### src/rtl/register_file_pkg.sv
// Shared constants for the rename-aware architectural register file.
// These constants take the place of the REG_NUM / ROB_INDEX_BIT entries in const.v.
package register_file_pkg;

    localparam int DEF_REG_NUM       = 32;
    localparam int DEF_XLEN          = 32;
    localparam int DEF_ROB_INDEX_BIT = 4;
    localparam int REG_IDX_BIT       = 5;

endpackage

### src/rtl/register_file_rf_read_port.sv
// Combinational operand lookup: returns a register's value, or the ROB id of its producer.
// A tag-matching commit in the current cycle is forwarded so that dispatch sees the value immediately.
module rf_read_port
    import register_file_pkg::*;
#(
    parameter int REG_NUM       = DEF_REG_NUM,
    parameter int XLEN          = DEF_XLEN,
    parameter int ROB_INDEX_BIT = DEF_ROB_INDEX_BIT
) (
    input  logic [REG_IDX_BIT-1:0]   rs,
    input  logic [XLEN-1:0]          reg_val  [REG_NUM],
    input  logic                     reg_busy [REG_NUM],
    input  logic [ROB_INDEX_BIT-1:0] reg_tag  [REG_NUM],
    input  logic                     commit_en,
    input  logic [REG_IDX_BIT-1:0]   commit_rd,
    input  logic [XLEN-1:0]          commit_val,
    input  logic [ROB_INDEX_BIT-1:0] commit_rob_id,
    output logic [XLEN-1:0]          val,
    output logic                     busy,
    output logic [ROB_INDEX_BIT-1:0] rob_id
);

    always_comb begin
        val    = '0;
        busy   = 1'b0;
        rob_id = '0;
        if (rs != '0) begin
            val    = reg_val[rs];
            busy   = reg_busy[rs];
            rob_id = reg_tag[rs];
            // The producer is retiring this cycle, so its value can be forwarded.
            if (reg_busy[rs] && commit_en && commit_rd == rs && reg_tag[rs] == commit_rob_id) begin
                busy = 1'b0;
                val  = commit_val;
            end
        end
    end

endmodule

### src/rtl/register_file.sv
// Architectural register file with rename tags. Issue marks registers busy, and ROB commit
// writes back values and releases the tags. Two combinational operand read ports.
module register_file
    import register_file_pkg::*;
#(
    parameter int REG_NUM       = DEF_REG_NUM,
    parameter int XLEN          = DEF_XLEN,
    parameter int ROB_INDEX_BIT = DEF_ROB_INDEX_BIT
) (
    input  logic                     clk_in,
    input  logic                     rst_in,
    input  logic                     rdy_in,
    input  logic                     clear_in,
    input  logic                     issue_req,
    input  logic [REG_IDX_BIT-1:0]   issue_rd,
    input  logic [ROB_INDEX_BIT-1:0] issue_rob_id,
    input  logic [REG_IDX_BIT-1:0]   commit_rd,
    input  logic [XLEN-1:0]          commit_val,
    input  logic [ROB_INDEX_BIT-1:0] commit_rob_id,
    input  logic [REG_IDX_BIT-1:0]   rs1_in,
    output logic [XLEN-1:0]          rs1_val,
    output logic                     rs1_busy,
    output logic [ROB_INDEX_BIT-1:0] rs1_rob_id,
    input  logic [REG_IDX_BIT-1:0]   rs2_in,
    output logic [XLEN-1:0]          rs2_val,
    output logic                     rs2_busy,
    output logic [ROB_INDEX_BIT-1:0] rs2_rob_id
);

    logic [XLEN-1:0]          reg_val  [REG_NUM];
    logic                     reg_busy [REG_NUM];
    logic [ROB_INDEX_BIT-1:0] reg_tag  [REG_NUM];

    logic commit_en;
    logic commit_hit;
    logic issue_en;

    assign commit_en  = rdy_in && (commit_rd != '0);
    assign commit_hit = reg_busy[commit_rd] && (reg_tag[commit_rd] == commit_rob_id);
    assign issue_en   = issue_req && (issue_rd != '0);

    // x0 is never written after reset, so it stays at value 0 and is never busy.
    // Within the else branch, the later issue assignment overrides the commit release of busy.
    always_ff @(posedge clk_in) begin
        if (rst_in) begin
            for (int i = 0; i < REG_NUM; i++) begin
                reg_val[i]  <= '0;
                reg_busy[i] <= 1'b0;
                reg_tag[i]  <= '0;
            end
        end else if (rdy_in) begin
            if (commit_en) begin
                reg_val[commit_rd] <= commit_val;
            end
            if (clear_in) begin
                for (int i = 0; i < REG_NUM; i++) begin
                    reg_busy[i] <= 1'b0;
                    reg_tag[i]  <= '0;
                end
            end else begin
                if (commit_en && commit_hit) begin
                    reg_busy[commit_rd] <= 1'b0;
                end
                if (issue_en) begin
                    reg_busy[issue_rd] <= 1'b1;
                    reg_tag[issue_rd]  <= issue_rob_id;
                end
            end
        end
    end

    rf_read_port #(
        .REG_NUM      (REG_NUM),
        .XLEN         (XLEN),
        .ROB_INDEX_BIT(ROB_INDEX_BIT)
    ) u_read_rs1 (
        .rs           (rs1_in),
        .reg_val      (reg_val),
        .reg_busy     (reg_busy),
        .reg_tag      (reg_tag),
        .commit_en    (commit_en),
        .commit_rd    (commit_rd),
        .commit_val   (commit_val),
        .commit_rob_id(commit_rob_id),
        .val          (rs1_val),
        .busy         (rs1_busy),
        .rob_id       (rs1_rob_id)
    );

    rf_read_port #(
        .REG_NUM      (REG_NUM),
        .XLEN         (XLEN),
        .ROB_INDEX_BIT(ROB_INDEX_BIT)
    ) u_read_rs2 (
        .rs           (rs2_in),
        .reg_val      (reg_val),
        .reg_busy     (reg_busy),
        .reg_tag      (reg_tag),
        .commit_en    (commit_en),
        .commit_rd    (commit_rd),
        .commit_val   (commit_val),
        .commit_rob_id(commit_rob_id),
        .val          (rs2_val),
        .busy         (rs2_busy),
        .rob_id       (rs2_rob_id)
    );

endmodule
### config.mk
export PLATFORM = asap7
export DESIGN_NAME = register_file
export DESIGN_NICKNAME = d
export VERILOG_FILES = /design/src/rtl/register_file_pkg.sv /design/src/rtl/register_file_rf_read_port.sv /design/src/rtl/register_file.sv
export SDC_FILE = /design/constraint.sdc
export NUM_CORES = 2
export LEC_CHECK = 0
export BUFFER_PORTS_ARGS = -buffer_cell BUFx2_ASAP7_75t_R
export CAP_MARGIN = 20
export CORE_UTILIZATION = 60
export CORNER = BC
export CTS_BUF_LIST = BUFx8_ASAP7_75t_R BUFx16f_ASAP7_75t_R
export DETAILED_ROUTE_END_ITERATION = 16
export PLACE_DENSITY = 0.79
export SLEW_MARGIN = 20
export SYNTH_ARGS = -nofsm -noshare
export SYNTH_HDL_FRONTEND = slang
export SYNTH_HIERARCHICAL = 1
export SYNTH_MINIMUM_KEEP_SIZE = 0
export SYNTH_SLANG_ARGS = --single-unit
### constraint.sdc
# times in ps, capacitances in fF
create_clock -name clk_in -period 410 [get_ports clk_in]
set_input_delay 41 -clock clk_in [delete_from_list [all_inputs] [get_ports clk_in]]
set_output_delay 41 -clock clk_in [all_outputs]
set_load 10 [all_outputs]
==> results by group <==
Route
  • Routed via count: 104000
  • Post-route ant nets: 0
  • Final wirelength: 38.1 mm
  • Via-to-Cell Ratio: 9.68
  • M3 routed WL: 17.7 mm
  • Wl on M2: 10.7 mm
  • DRC: 0
  • Routed WL per cell: 3.54 um
  • WL M4: 7.65 mm
  • Drt pass-1 iters: 8
  • Highest metal used: M7
  • Iter 0 DRT Violations: 3516

STA
  • Hold Slack: 14.5 ps
  • Setup tns final: -1276 ps
  • Slew HR: -0.0314
  • Highest clock rate: 2.26 GHz
  • Least-Margin Pin Slew: 330 ps
  • Final setup violation count: 66
  • Final hold viol count: 0
  • Crit share post-route: 1.08
  • Clock skew: 12.6 ps
  • Tmin final: 442 ps
  • Count of final max-slew check failures: 36
  • RSZ-0062 raised after global routing: true
  • Final WS setup: -32.2 ps

Clock tree
  • Maximum clock path buffer count: 3
  • Worst-skew pair later-pin latency: 83 ps
  • Worst-path clk slew: 15 ps
  • Clock root cell: BUFx16f
  • H-tree depth: 2
  • CTS buffer count: 61
  • Clock sink count: 1152
  • CTS tree: built

Power
  • Int Pwr: 0.00673 W
  • Sequential share of power: 0.450
  • Clk pwr share: 0.341
  • Switching pwr: 0.00287 W
  • Pwr Density: 8140 nW/um2
  • Peak supply drop: 5.16 mV
  • Sw frac: 0.299
  • Total power: 0.00960 W
  • Lkg Pwr: 862 nW
  • Power share of the combinational group: 0.209

Yosys
  • Post-synth cell types: 41
  • Asr flop ratio synth: 0
  • Synthesized flop and latch total: 1152
  • Leading register cell type out of synthesis: DFFHQNx1
  • Synthesized instance count: 10800
  • Sequential area share after synthesis: 0.289
  • Avg Cell Area, Syn: 0.108 um2
  • Syn Std Cell Area: 1160 um2
  • Yosys warning total: 34

Die
  • Io pins: 139
  • Initial Util: 0.604
  • Die height: 46.0 um
  • Die Wd: 46.0 um
  • Die area: 2120 um2
  • Core Box Area: 1920 um2
  • Number of core rows: 162

Place
  • Placed Cells incl. Taps: 10600
  • GPL Wtd Cong: 0.632
  • Port buffer count: 138
  • HPWL Detailed: 22.9 mm

Critical path
  • Register-to-register setup slack: 83 ps
  • Critical Path Fanout Max: 57
  • Startpoint types: primary input
  • Worst setup path category: primary input to primary output
  • CP Data Required Time: 369 ps
  • FF-to-FF Start: reg_tag[34]
  • FF-to-FF path depth: 10
  • CP endpoint kind: primary output
  • Critical Path AT: 401 ps
  • RR Endpoint: reg_busy[14]

Global routing
  • Total GRT Usage: 0.204
  • Largest net degree at the start of global routing: 125
  • GR Overflow Total: 0
  • First-pass GRT wire length: 53.2 mm
  • Vias in the first global route: 87000

Run status
  • Status: complete, but fails checks
  • Failing checks: max-slew violations, negative setup slack

Final layout
  • Area added between synthesis and finish: 1.47%
  • Final #Nets: 10400
  • Most frequent cells in the layout: AO21x1, OA211x2, INVx1, DFFHQNx1, NAND2x1
  • Leading cell type in the layout, fill and taps excluded: AO21x1
  • Final Core Density: 0.613
  • N_diodes: 0
  • Non-filler cells, final: 10800
  • Layout cell share with drive strength beyond 1: 0.353

Min path
  • Hold EP: reg_val[602]
  • WHS Path Cells: 2
  • Worst min-delay path class: primary input to flop
  • Hold_sp: commit_val[26]

Run
  • Max-capacitance violation count: 0
## stage by stage
step | setup WS (ps) | instance area (um2)
after global routing | -36.4 | 1180
after detailed placement | -13.3 | 1130
after CTS | -36.5 | 1170
after floorplan | 61.4 | 1160
final | -32.2 | 1180
after global placement | -10.2 | 1130
## timing repair
item,CTS,global route
hold endpoints to repair,17,0
setup endpoints to repair,66,66
gates resized for setup,270,54
setup buffers,46,28
pin swaps,38,40
gates cloned,9,3
hold buffers,4,0
## layout make-up
cell class              count  area [um2]
inverters                1732        76.6
clock buffers              76        22.8
fillers                  9870         744
well taps                 406        11.8
flip-flops and latches   1152         336
repair buffers            547        59.2
multi-input cells        6751         666
clock inverters            36        3.22
tie cells                  64        2.80
## logic make-up after synthesis
| group | share of synthesized area |
|---|---|
| XOR/XNOR | 0.00251 |
| other | 0.0000376 |
| buffers and inverters | 0.142 |
| AND/OR/NAND/NOR | 0.183 |
| AO/OA/AOI/OAI | 0.383 |
| flip-flops | 0.289 |
## critical path, stage by stage
cell and delay [ps]:
BUFx8 18, BUFx6f 27, BUFx6f 21, OA211x2 82, OA211x2 25, OR3x1 24, OA211x2 31, AO21x1 19
BUFx6f 17
## synthesized netlist by cell type, types with 2 or more instances
| master | n | area [um2] |
|---|---|---|
| OAI21x1 | 109 | 12.7 |
| XNOR2x2 | 4 | 0.642 |
| AND4x1 | 31 | 3.16 |
| NAND2x1 | 752 | 65.8 |
| DFFHQNx1 | 1152 | 336 |
| BUFx4f | 12 | 1.40 |
| INVx1 | 1731 | 75.7 |
| OA33x2 | 26 | 3.79 |
| OA21x2 | 230 | 23.5 |
| AND3x1 | 98 | 8.57 |
| AND2x2 | 568 | 49.7 |
| AO211x2 | 2 | 0.467 |
| AO21x2 | 2 | 0.204 |
| AO21x1 | 2041 | 179 |
| BUFx4 | 2 | 0.204 |
| OR2x2 | 149 | 13.0 |
| OA22x2 | 14 | 2.04 |
| AO33x2 | 20 | 2.92 |
| BUFx2 | 1080 | 78.7 |
| NOR3x1 | 9 | 1.44 |
| NOR2x1 | 215 | 18.8 |
| BUFx12f | 11 | 2.89 |
| BUFx6f | 13 | 1.90 |
| OA211x2 | 1876 | 219 |
| XOR2x2 | 12 | 1.92 |
| OR4x1 | 41 | 4.18 |
| BUFx5 | 2 | 0.233 |
| AO32x1 | 17 | 1.98 |
| AND5x1 | 41 | 4.78 |
| OR3x1 | 474 | 41.5 |
| BUFx3 | 45 | 3.94 |
| OR5x1 | 8 | 0.933 |
| NAND3x1 | 2 | 0.321 |
| AOI211x1 | 2 | 0.350 |
## metal layers
| metal | up-vias | global-route usage |
|---|---|---|
| M1 | 35800 | - |
| M2 | 54600 | 0.443 |
| M3 | 12400 | 0.408 |
| M4 | 1368 | 0.0885 |
| M5 | 94 | 0.0595 |
| M6 | 6 | 0.00163 |
| M7 | - | 0.00209 |
## how the worst max path moves through the flow
stage                startpoint  cells past startpoint     endpoint
floorplan             rs1_in[1]                     12     rs1_busy
global placement      rs2_in[0]                     11     rs2_busy
detailed placement    rs2_in[0]                     11     rs2_busy
CTS                 reg_tag[87]                     11  rs1_val[22]
global route        reg_tag[98]                     11  rs1_val[11]
finish                rs1_in[1]                      9   rs1_val[1]
## flip-flops by register name, indices dropped and copies added (netlist names)
register  cells
reg_val     992
reg_tag     128
reg_busy     32
## power by group through the flow
stage	Clock [W]	Sequential [W]	Combinational, W
3_5_place_dp	0	0.00447	0.00184
2_1_floorplan	0	0.00447	0.00158
4_1_cts	0.00323	0.00433	0.00192
5_1_grt	0.00335	0.00432	0.00202
3_3_place_gp	0	0.00447	0.00183
6_report	0.00327	0.00432	0.00201
Note: power is estimated with default switching activity, not from simulation.
